--- src/rtl/redmule_tile_sequencer.sv ---
`default_nettype none
// +--------------------------------------------------------------------------+
// | redmule_tile_sequencer: walks the row/w-col/x-col tile loop and emits    |
// | one descriptor per step over valid/ready.            Revision: 1.0       |
// +--------------------------------------------------------------------------+
module redmule_tile_sequencer #(
  parameter int unsigned ARRAY_WIDTH  = 12,
  parameter int unsigned ARRAY_HEIGHT = 8,
  parameter int unsigned PIPE_REGS    = 3
) (
  input  logic        clk_i,
  input  logic        rst_ni,
  input  logic        clear_i,
  input  logic        cfg_valid_i,
  input  logic [15:0] x_rows_iter_i,
  input  logic [15:0] x_cols_iter_i,
  input  logic [15:0] w_cols_iter_i,
  input  logic [7:0]  x_rows_lftovr_i,
  input  logic [7:0]  x_cols_lftovr_i,
  input  logic [7:0]  w_cols_lftovr_i,
  output logic        tile_valid_o,
  input  logic        tile_ready_i,
  output logic [15:0] row_idx_o,
  output logic [15:0] wcol_idx_o,
  output logic [15:0] xcol_idx_o,
  output logic [7:0]  rows_eff_o,
  output logic [7:0]  xcols_eff_o,
  output logic [7:0]  wcols_eff_o,
  output logic        first_acc_o,
  output logic        store_o,
  output logic [15:0] store_cnt_o,
  output logic        busy_o,
  output logic        done_o
);

  localparam int unsigned C_TILE      = ARRAY_HEIGHT * (PIPE_REGS + 1);
  localparam logic [7:0]  C_ROWS_FULL = 8'(ARRAY_WIDTH);
  localparam logic [7:0]  C_COLS_FULL = 8'(C_TILE);

  typedef enum logic [1:0] {
    IDLE = 2'd0,
    RUN  = 2'd1,
    DONE = 2'd2
  } state_e;

  state_e      r_state, w_state_nxt;
  logic [15:0] r_x_rows_iter, r_x_cols_iter, r_w_cols_iter;
  logic [7:0]  r_x_rows_lftovr, r_x_cols_lftovr, r_w_cols_lftovr;
  logic [15:0] r_row_idx, r_wcol_idx, r_xcol_idx, r_store_cnt;
  logic        r_done;
  logic        w_capture, w_enter_done, w_hs, w_zero_cfg, w_active;
  logic        w_row_last, w_wcol_last, w_xcol_last, w_final;

  assign w_zero_cfg  = (x_rows_iter_i == 16'd0) || (x_cols_iter_i == 16'd0) ||
                       (w_cols_iter_i == 16'd0);
  assign w_row_last  = (r_row_idx  == r_x_rows_iter - 16'd1);
  assign w_wcol_last = (r_wcol_idx == r_w_cols_iter - 16'd1);
  assign w_xcol_last = (r_xcol_idx == r_x_cols_iter - 16'd1);
  assign w_final     = w_row_last && w_wcol_last && w_xcol_last;
  assign w_hs        = (r_state == RUN) && tile_ready_i;

  always_comb begin
    w_state_nxt  = r_state;
    w_capture    = 1'b0;
    w_enter_done = 1'b0;
    case (r_state)
      IDLE: begin
        if (cfg_valid_i) begin
          w_capture = 1'b1;
          if (w_zero_cfg) begin
            w_state_nxt  = DONE;
            w_enter_done = 1'b1;
          end else begin
            w_state_nxt = RUN;
          end
        end
      end
      RUN: begin
        if (w_hs && w_final) begin
          w_state_nxt  = DONE;
          w_enter_done = 1'b1;
        end
      end
      DONE: begin
        // Wait for the tiler valid to drop so one level-high valid runs one job.
        if (!cfg_valid_i) w_state_nxt = IDLE;
      end
      default: w_state_nxt = IDLE;
    endcase
  end

  always_ff @(posedge clk_i or negedge rst_ni) begin
    if (!rst_ni) begin
      r_state <= IDLE;
      r_done  <= 1'b0;
    end else if (clear_i) begin
      r_state <= IDLE;
      r_done  <= 1'b0;
    end else begin
      r_state <= w_state_nxt;
      r_done  <= w_enter_done;
    end
  end

  always_ff @(posedge clk_i or negedge rst_ni) begin
    if (!rst_ni) begin
      r_x_rows_iter   <= '0;
      r_x_cols_iter   <= '0;
      r_w_cols_iter   <= '0;
      r_x_rows_lftovr <= '0;
      r_x_cols_lftovr <= '0;
      r_w_cols_lftovr <= '0;
      r_row_idx       <= '0;
      r_wcol_idx      <= '0;
      r_xcol_idx      <= '0;
      r_store_cnt     <= '0;
    end else if (clear_i) begin
      r_row_idx   <= '0;
      r_wcol_idx  <= '0;
      r_xcol_idx  <= '0;
      r_store_cnt <= '0;
    end else if (w_capture) begin
      r_x_rows_iter   <= x_rows_iter_i;
      r_x_cols_iter   <= x_cols_iter_i;
      r_w_cols_iter   <= w_cols_iter_i;
      r_x_rows_lftovr <= x_rows_lftovr_i;
      r_x_cols_lftovr <= x_cols_lftovr_i;
      r_w_cols_lftovr <= w_cols_lftovr_i;
      r_row_idx       <= '0;
      r_wcol_idx      <= '0;
      r_xcol_idx      <= '0;
      r_store_cnt     <= '0;
    end else if (w_hs) begin
      if (w_xcol_last) r_store_cnt <= r_store_cnt + 16'd1;
      // Indices freeze on the final tile so DONE still shows the last descriptor.
      if (!w_final) begin
        if (w_xcol_last) begin
          r_xcol_idx <= '0;
          if (w_wcol_last) begin
            r_wcol_idx <= '0;
            r_row_idx  <= r_row_idx + 16'd1;
          end else begin
            r_wcol_idx <= r_wcol_idx + 16'd1;
          end
        end else begin
          r_xcol_idx <= r_xcol_idx + 16'd1;
        end
      end
    end
  end

  assign w_active     = (r_state != IDLE);
  assign tile_valid_o = (r_state == RUN);
  assign busy_o       = (r_state == RUN);
  assign done_o       = r_done;
  assign row_idx_o    = r_row_idx;
  assign wcol_idx_o   = r_wcol_idx;
  assign xcol_idx_o   = r_xcol_idx;
  assign store_cnt_o  = r_store_cnt;
  assign first_acc_o  = w_active && (r_xcol_idx == 16'd0);
  assign store_o      = w_active && w_xcol_last;
  assign rows_eff_o   = !w_active ? 8'd0 :
                        (w_row_last && r_x_rows_lftovr != 8'd0) ? r_x_rows_lftovr : C_ROWS_FULL;
  assign xcols_eff_o  = !w_active ? 8'd0 :
                        (w_xcol_last && r_x_cols_lftovr != 8'd0) ? r_x_cols_lftovr : C_COLS_FULL;
  assign wcols_eff_o  = !w_active ? 8'd0 :
                        (w_wcol_last && r_w_cols_lftovr != 8'd0) ? r_w_cols_lftovr : C_COLS_FULL;

endmodule
`default_nettype wire

--- config.mk ---
export PLATFORM = ihp-sg13g2
export DESIGN_NAME = redmule_tile_sequencer
export DESIGN_NICKNAME = d
export VERILOG_FILES = /design/src/rtl/redmule_tile_sequencer.sv
export SDC_FILE = /design/constraint.sdc
export NUM_CORES = 1
export LEC_CHECK = 0
export BUFFER_PORTS_ARGS = -buffer_cell sg13g2_buf_2
export CAP_MARGIN = 20
export CORE_MARGIN = 24
export CORE_UTILIZATION = 60
export DETAILED_ROUTE_END_ITERATION = 10
export PLACE_DENSITY = 0.88
export SLEW_MARGIN = 0
export SYNTH_ARGS = -nofsm -noshare
export SYNTH_HDL_FRONTEND = slang
export SYNTH_SLANG_ARGS = --single-unit
--- constraint.sdc ---
create_clock -name clk_i -period 6.1 [get_ports clk_i]
set_input_delay 0.915 -clock clk_i [delete_from_list [all_inputs] [get_ports clk_i]]
set_output_delay 0.915 -clock clk_i [all_outputs]
set_load 0.005 [all_outputs]
# Word-level counts from Yosys, hierarchy flattened
# Index checks and enable logic that the tools add are counted.
# word_totals
ff_bits	139
in_bits	77
out_inout_bits	93
elab_cells	98
# classes
addsub	7
eq_ne	9
n_mux	40
bitwise_logic	1
n_reduce_logical	29
# op_table
operator	n
16-bit 2-to-1 mux	21
16-bit by 1-bit adder with 16-bit output, second input constant	4
16-bit zero test	4
16-bit == test	3
8-bit 2-to-1 mux	6
16-bit by 1-bit subtractor with 16-bit output, second input constant	3
8-bit nonzero test	3
2-bit 2-to-1 mux	5
1-bit logical AND	9
3-bit inequality test, second input constant	3
3-bit nonzero test	3
1-bit 2-to-1 mux	6
2-bit one-hot mux with 3 select lines	1
2-bit AND reduction	3
3-bit AND reduction	2
4-bit AND reduction	1
3-bit by 2-bit inequality test with 1-bit output, second input constant	1
2-bit by 1-bit == test with 1-bit output, second input constant	1
2-bit == test, second input constant	1
2-bit zero test	1
1-bit logical OR	2
1-bit one-hot mux with 2 select lines	1
2-bit nonzero test	1
1-bit NOT	1

# Depth between registers and ports, before layout
# Gate-level depths: netlist of run 1.
# logic_depth
ltp_word	8
mapped_depth	14
depth_no_buf	9

# Worst setup path after synthesis of run 1
# No wires, ideal clock.
# synth_path
kind	register -> output
startpoint	register r_x_rows_iter[1]
endpoint	output port rows_eff_o[0]
arrival_time_ps	1510
required_ps	5185
slack_ps	3675
stages_incl_launch_ff	10
n_path_buf	2
cell_sequence	dfrbpq_1 buf_4 or4_1 buf_4 nor3_2 mux2_1 a221oi_1 nand4_1 nor2_1 and2_1
# synth_between
elab_chain_len	5
# synth_rtl
element	line	text
start, declared	47	logic [15:0] r_x_rows_iter, r_x_cols_iter, r_w_cols_iter;
start signal, assigned	123	r_x_rows_iter <= x_rows_iter_i;
16-bit by 1-bit subtractor with 16-bit output	56	assign w_row_last = (r_row_idx == r_x_rows_iter - 16'd1);
16-bit == test	56	
1-bit logical AND	163	(w_row_last && r_x_rows_lftovr != 8'd0) ? r_x_rows_lftovr : C_ROWS_FULL;
8-bit 2-to-1 mux	163	
8-bit 2-to-1 mux	162	assign rows_eff_o = !w_active ? 8'd0 :
end, declared	26	output logic [7:0] rows_eff_o,
# No other way between the ends.

# Worst setup path in the final report of run 1
# layout_path
startpoint	register r_x_rows_iter[0]
endpoint	output port rows_eff_o[6]
# The elaborated chain is that of the path after synthesis.

==> results of run 1 <==
==> metrics by stage <==
step                area [µm²]  instances
finish                   17920       1092
global placement         16350       1032
detailed placement       16350       1032
CTS                      17920       1092
global route             17920       1092
floorplan                15240        885
==> power groups by stage <==
stage                     Clock (µW)  Sequential, µW  Combinational [µW]
after floorplan                    0            1400                 245
after global placement             0            1440                 257
after detailed placement           0            1450                 267
after CTS                       1120            1440                 270
after global routing            1160            1450                 296
final                           1110            1440                 273
==> final cells by class <==
cell class	instances	area, µm²
Multi-Input combinational cell	630	7390
Sequential cell	139	6809
Fill cell	1051	6782
Timing Repair Buffer	228	1961
Clock buffer	49	1504
Inverter	35	190.5
Clock inverter	11	59.88
==> logic make-up after synthesis <==
family | Yosys count
simple gates | 376
xor+xnor | 61
flops | 139
compound gates | 104
mux | 89
buf+inv | 116
==> layout by cell type (no fill, tap or decap), types with 9 or more instances in the layout <==
cell	instances
nand4_1	24
mux2_1	87
a21o_1	19
and3_1	16
a21oi_1	28
nand3_1	43
xor2_1	37
nand2b_1	23
or2_1	13
and2_1	34
dfrbpq_1	139
nor2_1	46
buf_1	59
nor4_2	9
and4_1	10
nor2b_1	15
a221oi_1	13
o21ai_1	41
buf_2	169
nand3b_1	17
nor3_1	26
nand2_1	34
inv_1	46
nor4_1	37
buf_16	16
xnor2_1	24
buf_8	33
==> path summary, 6_finish.rpt <==
check / start / endpoint / cells past startpoint
worst max-delay path: r_x_rows_iter[0]$_DFFE_PN0P_ / rows_eff_o[6] / 8
worst min-delay path: store_cnt_o[13]$_DFFE_PN0P_ / store_cnt_o[13]$_DFFE_PN0P_ / 2
worst max register to register: r_x_cols_iter[1]$_DFFE_PN0P_ / row_idx_o[3]$_DFFE_PN0P_ / 12
worst min register to register: store_cnt_o[13]$_DFFE_PN0P_ / store_cnt_o[13]$_DFFE_PN0P_ / 2
max in group asynchronous: rst_ni / r_x_rows_lftovr[0]$_DFFE_PN0P_ / 6
min in group asynchronous: rst_ni / xcol_idx_o[10]$_DFFE_PN0P_ / 1
==> per-layer routing <==
layer	part of all wire	vias up	wire [µm]
Metal2	0.52	3379	17650
Metal3	0.43	251	14590
Metal4	0.048	2	1612
Metal1	-	3630	-
Metal5	0.00030	-	10
==> sequential cells by signal, indices dropped and copies added (netlist names) <==
signal,count
r_w_cols_iter,16
r_x_cols_lftovr,8
row_idx_o,16
r_w_cols_lftovr,8
r_state,2
done_o,1
r_x_rows_iter,16
wcol_idx_o,16
r_x_cols_iter,16
r_x_rows_lftovr,8
xcol_idx_o,16
store_cnt_o,16
==> worst reg2reg max path: cells and delay by family, from the launching register on <==
kind | cells | stage delay [ns]
XOR/XNOR | 1 | 0.13
AND/OR/NAND/NOR | 6 | 1.24
AO/OA/AOI/OAI | 1 | 0.16
buffers and inverters | 3 | 0.57
multiplexers | 1 | 0.19
flip-flops | 1 | 0.24
==> results by group, run 1 <==
Timing
  – Period utilisation layout: 0.5325
  – Final Hold Vio Count: 0
  – Final Max Tran Viols: 0
  – Rel. slew slack: 0.8259
  – Slew @ Worst Pin: ~0.44 ns
  – Fin crit period: 3.248 ns
  – Final setup vio count: 0
  – Final Skew: roughly 0.0057 ns
  – Fmax: 307.9 MHz
  – Post-route setup slack: 2.852 ns
  – Hold Worst Slack: between 0.3 and 0.4 ns
  – Pins over their fanout limit: 1
  – Post-route setup TNS: 0 ns
  – RSZ-0062 raised after global routing: no

Placed design
  – DP Worst Slack: approximately 3.2 ns
  – Gpl congestion: 0.5422
  – Detailed Place HPWL: 26,680 µm
  – # port buffers: 169

CTS
  – Later-pin clock latency in the skew report: between 0.3 and 0.4 ns
  – Clock Sinks: 139
  – H-tree Lvls: 5
  – Num CTS Buffers: 49
  – Hold Buf Count CTS: 0
  – CTS resizes: 0
  – Max Root-Sink Buffers: 3
  – CTS tree: built
  – Postcts setup bufs: 0
  – Clk slew on worst S/H paths: roughly 0.020 ns
  – Clock Tree Root: buf_8

Floorplan
  – Die footprint: 43,000 µm²
  – Chip height: 207.4 µm
  – Initial Util: 0.6170
  – Die X: approximately 210 µm
  – Ports: 170
  – # rows: 41
  – N_taps: 0
  – Core box area: 24,700 µm²

Synthesis
  – Post-synthesis compound-gate area fraction: 0.07168
  – Post-Syn Area: 15,240 µm²
  – Mux cell area share after synthesis: 0.1062
  – Unique cell type count in the Yosys netlist: 37
  – Most instantiated cells after synthesis: dfrbpq_1 (139), mux2_1 (87), buf_1 (46), nor2_1 (46), nand3_1 (43)
  – #FFs+latches synth: 139
  – Sequential area share after synthesis: 0.4469
  – Most frequent cell after synthesis: dfrbpq_1
  – Mapped Cells: between 800 and 900
  – Syn. warnings: 1
  – Largest family of logic cells by synthesized area: simple AND/OR/NAND/NOR gates
  – Xor-xnor portion of the synthesized cell area: 0.05811
  – Top FF cell, synth: dfrbpq_1
  – Mean post-synth cell area: 17.22 µm²
  – Syn nets: 962
  – Post-synth top area cell: dfrbpq_1
  – Simple-gate share of the synthesized area: 0.2490
  – Top cell type's share of synthesized area: 0.4469
  – Synth area leaders: dfrbpq_1 (45%), mux2_1 (10%), xor2_1 (3.5%)

Power and ir drop
  – Flop pwr share: 0.510
  – Clock share of power: 0.393
  – Pleak: 0.5639 µW
  – P_sw: around 540 µW
  – PnR Total Power: 2827 µW
  – Net Sw Frac: 0.1909
  – Power per cell area: 157.8 nW/µm²
  – P_int: roughly 2300 µW
  – VDD IR-drop max: around 2.7 mV
  – Comb pwr share: 0.096

Drt
  – Post-route ant nets: 0
  – Avg Vias per Cell: 6.650
  – WL/cell: 31.01 µm
  – Iter 0 DRT Violations: around 560
  – DRC viols: 0
  – DR vias: 7,262
  – Total Routed Length: around 34,000 µm
  – Drt first pass iters: 5

Global routing
  – GRT Total Usage: 0.1038
  – First-pass GRT wire length: roughly 50,000 µm
  – Largest net degree at the start of global routing: 17
  – Total global routing overflow: 0
  – Metal4 usage: 0.006200
  – GR Util Metal3: 0.1584
  – GRT busiest layer: Metal2
  – Initial antenna violation count: 0
  – Vias in the first global route: about 7.3k
  – Global routing usage on Metal2: 0.2629

Final layout
  – Fin nets: about 1.2k
  – N_diodes: 0
  – Share of cells above drive strength 1: 0.2225
  – P&R area growth vs syn: 17.58%
  – Final core occ: 0.7254

Worst setup path
  – Maximum single-stage delay on the critical path: 0.33 ns
  – Critical Path RT: slightly above 5 ns
  – CP max stage cell: nand4_1
  – Worst path arrival time: 2.33 ns
  – Flop2flop setup slack: 3.44 ns
  – CP endpoint kind: output port
  – WP buf/inv: 1
  – Critical path cell sequence: or4_1 > nor3_2 > mux2_1 > a221oi_1 > nand4_1 > nor2_1 > and2_1 > buf_2
  – Maximum fanout along the worst path: 7
  – Top Family by Delay on Critical Path: simple AND/OR/NAND/NOR gates
  – Setup CP Type: flip-flop to output port
  – Critical Path Start Type: flip-flop

Min path
  – Hold Path Class: flip-flop to flip-flop

Job
  – Max-Cap Viols: 0

Outcome
  – Status: finished with violations
  – Violated checks: fanout limit
(Power assumes the default switching activity.)
==> run 2: changes to the inputs <==
Settings changed: CORE_UTILIZATION 60 to 57, PLACE_DENSITY 0.88 to 0.85.
Clock period 6.1 ns to 3.2 ns, I/O delays scaled along.
==> results by group, run 2 (synthesized netlist as in run 1, its figures left out) <==
CTS
  – Hold Buf Count CTS: 0
  – H-tree Lvls: 5
  – Clock Tree Root: buf_8
  – Clk slew on worst S/H paths: 0.03 ns
  – CTS tree: built
  – Num CTS Buffers: between 40 and 50
  – Postcts setup bufs: 0
  – Later-pin clock latency in the skew report: 0.38 ns
  – Max Root-Sink Buffers: 3
  – Clock Sinks: 139
  – CTS resizes: 0

Timing
  – Pins over their fanout limit: 1
  – Post-route setup slack: 0.3329 ns
  – Post-route setup TNS: 0 ns
  – Period utilisation layout: 0.8960
  – Final Max Tran Viols: 0
  – Final Hold Vio Count: 0
  – Fmax: 348.8 MHz
  – Fin crit period: 2.867 ns
  – RSZ-0062 raised after global routing: no
  – Slew @ Worst Pin: 0.4295 ns
  – Final Skew: roughly 0.014 ns
  – Rel. slew slack: 0.8287
  – Final setup vio count: 0

Floorplan
  – Ports: 170
  – Die footprint: 44,730 µm²
  – # rows: 42
  – Die X: 211.5 µm
  – Chip height: 211.5 µm
  – Core box area: 25,910 µm²
  – N_taps: 0
  – Initial Util: 0.5881

Worst setup path
  – Critical Path RT: 2.72 ns
  – Reg2reg end: store_cnt_o[15]$_DFFE_PN0P_
  – Maximum fanout along the worst path: 8
  – Depth of the most critical reg-to-reg path: 10
  – Setup CP Type: flip-flop to output port
  – WP buf/inv: 1
  – Critical Path Start Type: flip-flop
  – Flop2flop setup slack: approximately 0.59 ns
  – RR Startpoint: r_x_cols_iter[0]$_DFFE_PN0P_
  – Worst path arrival time: 2.39 ns
  – CP max stage cell: nand4_1
  – Top Family by Delay on Critical Path: simple AND/OR/NAND/NOR gates
  – Critical path cell sequence: or4_1 > nor3_2 > mux2_1 > a221oi_1 > nand4_1 > nor2_1 > and2_1 > buf_2
  – Maximum single-stage delay on the critical path: ~0.35 ns
  – CP endpoint kind: output port

Outcome
  – Violated checks: fanout limit
  – Status: finished with violations

Power and ir drop
  – Clock share of power: 0.394
  – Pleak: 0.6396 µW
  – Net Sw Frac: 0.1917
  – PnR Total Power: 5394 µW
  – VDD IR-drop max: 7.241 mV
  – Flop pwr share: 0.509
  – P_sw: roughly 1000 µW
  – P_int: 4359 µW
  – Power per cell area: 300.9 nW/µm²
  – Comb pwr share: 0.097

Job
  – Max-Cap Viols: 0

Drt
  – WL/cell: 31.99 µm
  – Iter 0 DRT Violations: 485
  – Post-route ant nets: 0
  – Metal3 WL: 15,180 µm
  – Wl on Metal2: 18,050 µm
  – Total Routed Length: 34,960 µm
  – WL Metal4: 1736 µm
  – Avg Vias per Cell: 6.702
  – DR vias: 7,325
  – Drt first pass iters: 5
  – DRC viols: 0

Min path
  – Hold Path Class: input port to flip-flop
  – Min-delay src: x_cols_iter_i[10]
  – Hold Path Depth: 2
  – Hold path endpoint: r_x_cols_iter[10]$_DFFE_PN0P_

Final layout
  – # fillers: 1,141
  – N_diodes: 0
  – Most frequent cells in the layout: buf_2 (169), dfrbpq_1 (139), mux2_1 (87)
  – Share of cells above drive strength 1: 0.2223
  – P&R area growth vs syn: 17.62%
  – Fin nets: 1,161
  – Commonest non-fill, non-tap cell in the layout: buf_2

Global routing
  – Initial antenna violation count: 0
  – First-pass GRT wire length: 52,790 µm
  – Vias in the first global route: 7,358
  – Largest net degree at the start of global routing: 17
  – GRT Total Usage: 0.1023
  – Total global routing overflow: 0

Placed design
  – Gpl congestion: 0.5732
  – DP Worst Slack: 0.6122 ns
  – # port buffers: approximately 170
  – Detailed Place HPWL: 26,910 µm
==> run 2: changes by cell type in the layout (fill, tap and decap cells not counted) <==
cell | previous run | this run
buf_1 | 59 | 60
==> run 2: how the worst max path moves through the flow <==
stage / from / to / slack (ns) / cells past startpoint
after detailed placement: r_x_cols_iter[0]$_DFFE_PN0P_ / store_cnt_o[15]$_DFFE_PN0P_ / 0.61 / 10
after global placement: r_x_cols_iter[0]$_DFFE_PN0P_ / store_cnt_o[15]$_DFFE_PN0P_ / 0.73 / 10
after CTS: r_x_rows_iter[4]$_DFFE_PN0P_ / rows_eff_o[4] / 0.31 / 8
after floorplan: r_x_rows_iter[1]$_DFFE_PN0P_ / rows_eff_o[0] / 1.21 / 9
after global routing: r_x_rows_iter[4]$_DFFE_PN0P_ / rows_eff_o[4] / 0.10 / 8
final: r_x_rows_iter[4]$_DFFE_PN0P_ / rows_eff_o[4] / 0.33 / 8
==> run 2: final cells by class <==
cell class                 count  area (µm²)  share of cell area
clock buffer                  49        1504             0.08392
multi-input combinational    630        7390              0.4123
timing repair buffer         229        1969              0.1098
sequential                   139        6809              0.3799
inverter                      35       190.5             0.01063
clock inverter                11       59.88            0.003341
==> run 2: per-stage QoR <==
step | hold WS, ns | cell area (µm²) | utilization | cells
final | 0.3062 | 17920 | 0.6917 | 1093
after global routing | 0.2582 | 17920 | 0.6917 | 1093
after CTS | 0.2835 | 17920 | 0.6917 | 1093
after detailed placement | 0.3146 | 16360 | 0.6314 | 1033
after global placement | 0.3149 | 16360 | 0.6314 | 1033
after floorplan | 0.2991 | 15240 | - | 885
==> run 2: worst reg2reg max path, stage delays in order, from the launching register on <==
cell      delay, ns
dfrbpq_1       0.23
nor3_2         0.18
buf_1          0.16
and4_1         0.19
mux2_1         0.19
a221oi_1       0.16
nand3_1        0.33
nor4_2         0.34
nand3_1        0.38
nor3_2         0.15
mux2_1         0.18
==> run 2: routing by layer <==
| layer | global-route usage | part of all wire | vias to the layer above |
|---|---|---|---|
| Metal1 | - | - | 3641 |
| Metal2 | 0.2514 | 0.52 | 3433 |
| Metal3 | 0.1602 | 0.43 | 251 |
| Metal4 | 0.008209 | 0.050 | 0 |
| Metal5 | 0 | 0 | - |
==> run 2: power groups by stage <==
| stage | logic, µW | registers [µW] | clock network, µW |
|---|---|---|---|
| 2_1_floorplan | 467 | 2680 | 0 |
| 4_1_cts | 519 | 2750 | 2130 |
| 3_3_place_gp | 497 | 2750 | 0 |
| 3_5_place_dp | 509 | 2760 | 0 |
| 5_1_grt | 569 | 2770 | 2220 |
| 6_report | 524 | 2750 | 2120 |
==> run 3: changes to the inputs <==
Settings changed: ABC_AREA set to 1.
==> results by group, run 3 <==
Outcome
  – Status: finished with violations
  – Violated checks: fanout limit

Drt
  – DR vias: 7,834
  – Post-route ant nets: 0
  – Drt first pass iters: 5
  – Avg Vias per Cell: 5.864
  – Total Routed Length: 34,310 µm
  – WL/cell: 25.68 µm
  – Iter 0 DRT Violations: 508
  – DRC viols: 0

Floorplan
  – Die footprint: around 44,000 µm²
  – # rows: 42
  – Ports: 170
  – Initial Util: 0.5842
  – Chip height: roughly 210 µm
  – N_taps: 0
  – Die X: 210.7 µm
  – Core box area: 25,830 µm²

Synthesis
  – Post-Syn Area: 15,090 µm²
  – Post-synth top area cell: dfrbpq_1
  – Sequential area share after synthesis: 0.4512
  – Syn. warnings: 1
  – #FFs+latches synth: roughly 140
  – Mapped Cells: 1,058
  – Most frequent cell after synthesis: nand2_1
  – Mean post-synth cell area: 14.26 µm²
  – Unique cell type count in the Yosys netlist: 30
  – Top cell type's share of synthesized area: 0.4512
  – Top FF cell, synth: dfrbpq_1
  – Syn nets: roughly 1.1k
  – Most instantiated cells after synthesis: nand2_1 (242), dfrbpq_1 (139), inv_1 (120), nor2_1 (84), o21ai_1 (84)
  – Synth area leaders: dfrbpq_1 (45%), nand2_1 (12%), xnor2_1 (5.2%)

Placed design
  – # port buffers: approximately 170
  – Gpl congestion: 0.5674
  – Cells after DPL: 1,261
  – DP Worst Slack: 0.3065 ns
  – Detailed Place HPWL: 27,030 µm

Worst setup path
  – Reg2reg end: row_idx_o[12]$_DFFE_PN0P_
  – Critical Path RT: 2.72 ns
  – Worst Setup SP: r_x_rows_iter[1]$_DFFE_PN0P_
  – Maximum fanout along the worst path: 8
  – RR Startpoint: r_w_cols_iter[0]$_DFFE_PN0P_
  – Setup CP Type: flip-flop to output port
  – Flop2flop setup slack: 0.39 ns
  – Depth of the most critical reg-to-reg path: 21
  – Worst path arrival time: 2.53 ns
  – Critical Path Start Type: flip-flop
  – CP endpoint kind: output port

CTS
  – Later-pin clock latency in the skew report: 0.37 ns
  – CTS tree: built
  – Clock Sinks: 139
  – Clock Tree Root: buf_8
  – Hold Buf Count CTS: 0
  – Max Root-Sink Buffers: 3
  – Num CTS Buffers: 49
  – Clk slew on worst S/H paths: approximately 0.030 ns
  – H-tree Lvls: 5

Timing
  – Period utilisation layout: 0.9394
  – Fmax: approximately 330 MHz
  – Pins over their fanout limit: 1
  – Rel. slew slack: 0.8411
  – RSZ-0062 raised after global routing: yes
  – Final Max Tran Viols: 0
  – Post-route setup slack: 0.1941 ns
  – Final Skew: 0.006936 ns
  – Slew @ Worst Pin: approximately 0.40 ns
  – Final Hold Vio Count: 0
  – Fin crit period: 3.006 ns
  – Final setup vio count: 0

Min path
  – Hold Path Class: input port to flip-flop
  – Hold path endpoint: r_w_cols_lftovr[4]$_DFFE_PN0P_
  – Min-delay src: w_cols_lftovr_i[4]
  – Hold Path Depth: 3

Global routing
  – Initial antenna violation count: 0
  – Vias in the first global route: between 7k and 8k
  – GRT Total Usage: 0.1009
  – First-pass GRT wire length: 52,250 µm
  – Largest net degree at the start of global routing: 17
  – Total global routing overflow: 0

Job
  – Max-Cap Viols: 0

Final layout
  – Share of cells above drive strength 1: 0.2081
  – P&R area growth vs syn: 21.90%
  – Commonest non-fill, non-tap cell in the layout: nand2_1
  – Fin nets: 1,404
  – Non-filler cells, final: 1,336
  – # fillers: 1,254
  – N_diodes: 0
  – Most frequent cells in the layout: nand2_1 (242), buf_2 (174), dfrbpq_1 (139)

Power and ir drop
  – VDD IR-drop max: roughly 7.6 mV
  – Power per cell area: 295.8 nW/µm²
  – Pleak: 0.5777 µW
==> run 3: cell count changes after synthesis, sizes merged, moves of 19 or more <==
cell / change
mux2: -60
nand2: +236
and2: -32
nor2: +44
buf: -46
xnor2: +30
a21o: -19
nor4: -30
o21ai: +43
inv: +86
nand3: +19
xor2: -34
==> run 3: per-stage QoR <==
stage	total power [µW]	util	area (µm²)	setup TNS (ns)	hold WS, ns
2_1_floorplan	3127	-	15090	0	0.2792
6_report	5441	0.7122	18400	0	0.2749
3_5_place_dp	3315	0.6467	16710	0	0.2902
3_3_place_gp	3287	0.6467	16710	0	0.2869
4_1_cts	5449	0.7073	18270	0	0.2509
5_1_grt	5632	0.7122	18400	-0.1248	0.2503
==> run 3: timing repair <==
| action | in CTS | in global routing |
|---|---|---|
| hold endpoints to repair | 0 | 0 |
| gates cloned | 0 | 0 |
| setup endpoints to repair | 4 | 20 |
| pin swaps | 1 | 10 |
| setup buffers | 0 | 15 |
| gates resized for setup | 1 | 3 |
==> run 3: worst max path at each step <==
stage / endpoint / slack (ns) / cells after the start
2_1_floorplan: rows_eff_o[0] / 0.93 / 16
3_3_place_gp: wcol_idx_o[12]$_DFFE_PN0P_ / 0.54 / 18
3_5_place_dp: wcol_idx_o[13]$_DFFE_PN0P_ / 0.31 / 18
4_1_cts: wcols_eff_o[7] / 0.02 / 15
5_1_grt: rows_eff_o[0] / -0.03 / 18
6_report: rows_eff_o[0] / 0.19 / 17
==> run 3: final cells by class <==
type | count | area, µm² | share of cell area
sequential | 139 | 6809 | 0.3701
multi-input combinational | 763 | 7201 | 0.3914
clock inverter | 11 | 59.88 | 0.003254
inverter | 121 | 664.1 | 0.03609
timing repair buffer | 253 | 2159 | 0.1174
clock buffer | 49 | 1504 | 0.08176
==> run 3: where the power goes <==
group | internal (µW) | switching [µW] | total [µW]
registers | 2600 | 97.7 | 2700
clock network | 1490 | 634 | 2120
logic | 273 | 348 | 621
==> run 3: kinds of logic (layout without fill, tap and decap cells) <==
family                    count (synthesis)  after routing  synth area share
muxes                                    29             29           0.03486
AOI/OAI and AO/OA                       106            106           0.06372
DFF                                     139            139            0.4512
and+or+nand+nor                         571            571            0.3233
buffers and inverters                   156            434           0.07213
xor gates and xnor gates                 57             57           0.05482
==> run 3: layer usage <==
layer	routed length [µm]	track usage	up-vias	share of wire
Metal3	14530	0.1542	231	0.42
Metal4	1414	0.001571	0	0.041
Metal1	-	-	4106	-
Metal2	18370	0.2594	3497	0.54
Metal5	0	0	-	0
==> run 3: critical path: stages (launching register included) <==
cell and delay [ns]:
dfrbpq_1 0.21, nor2_2 0.10, nand3_1 0.18, nor2_2 0.12, nand2_2 0.08, nor2_2 0.10, nand4_1 0.19, nor3_2 0.15
buf_1 0.11, nor2_1 0.05, xnor2_1 0.14, nor2_2 0.11, nand3_1 0.11, nor2_2 0.11, nand2_1 0.09, inv_2 0.09
and3_1 0.13, buf_2 0.09
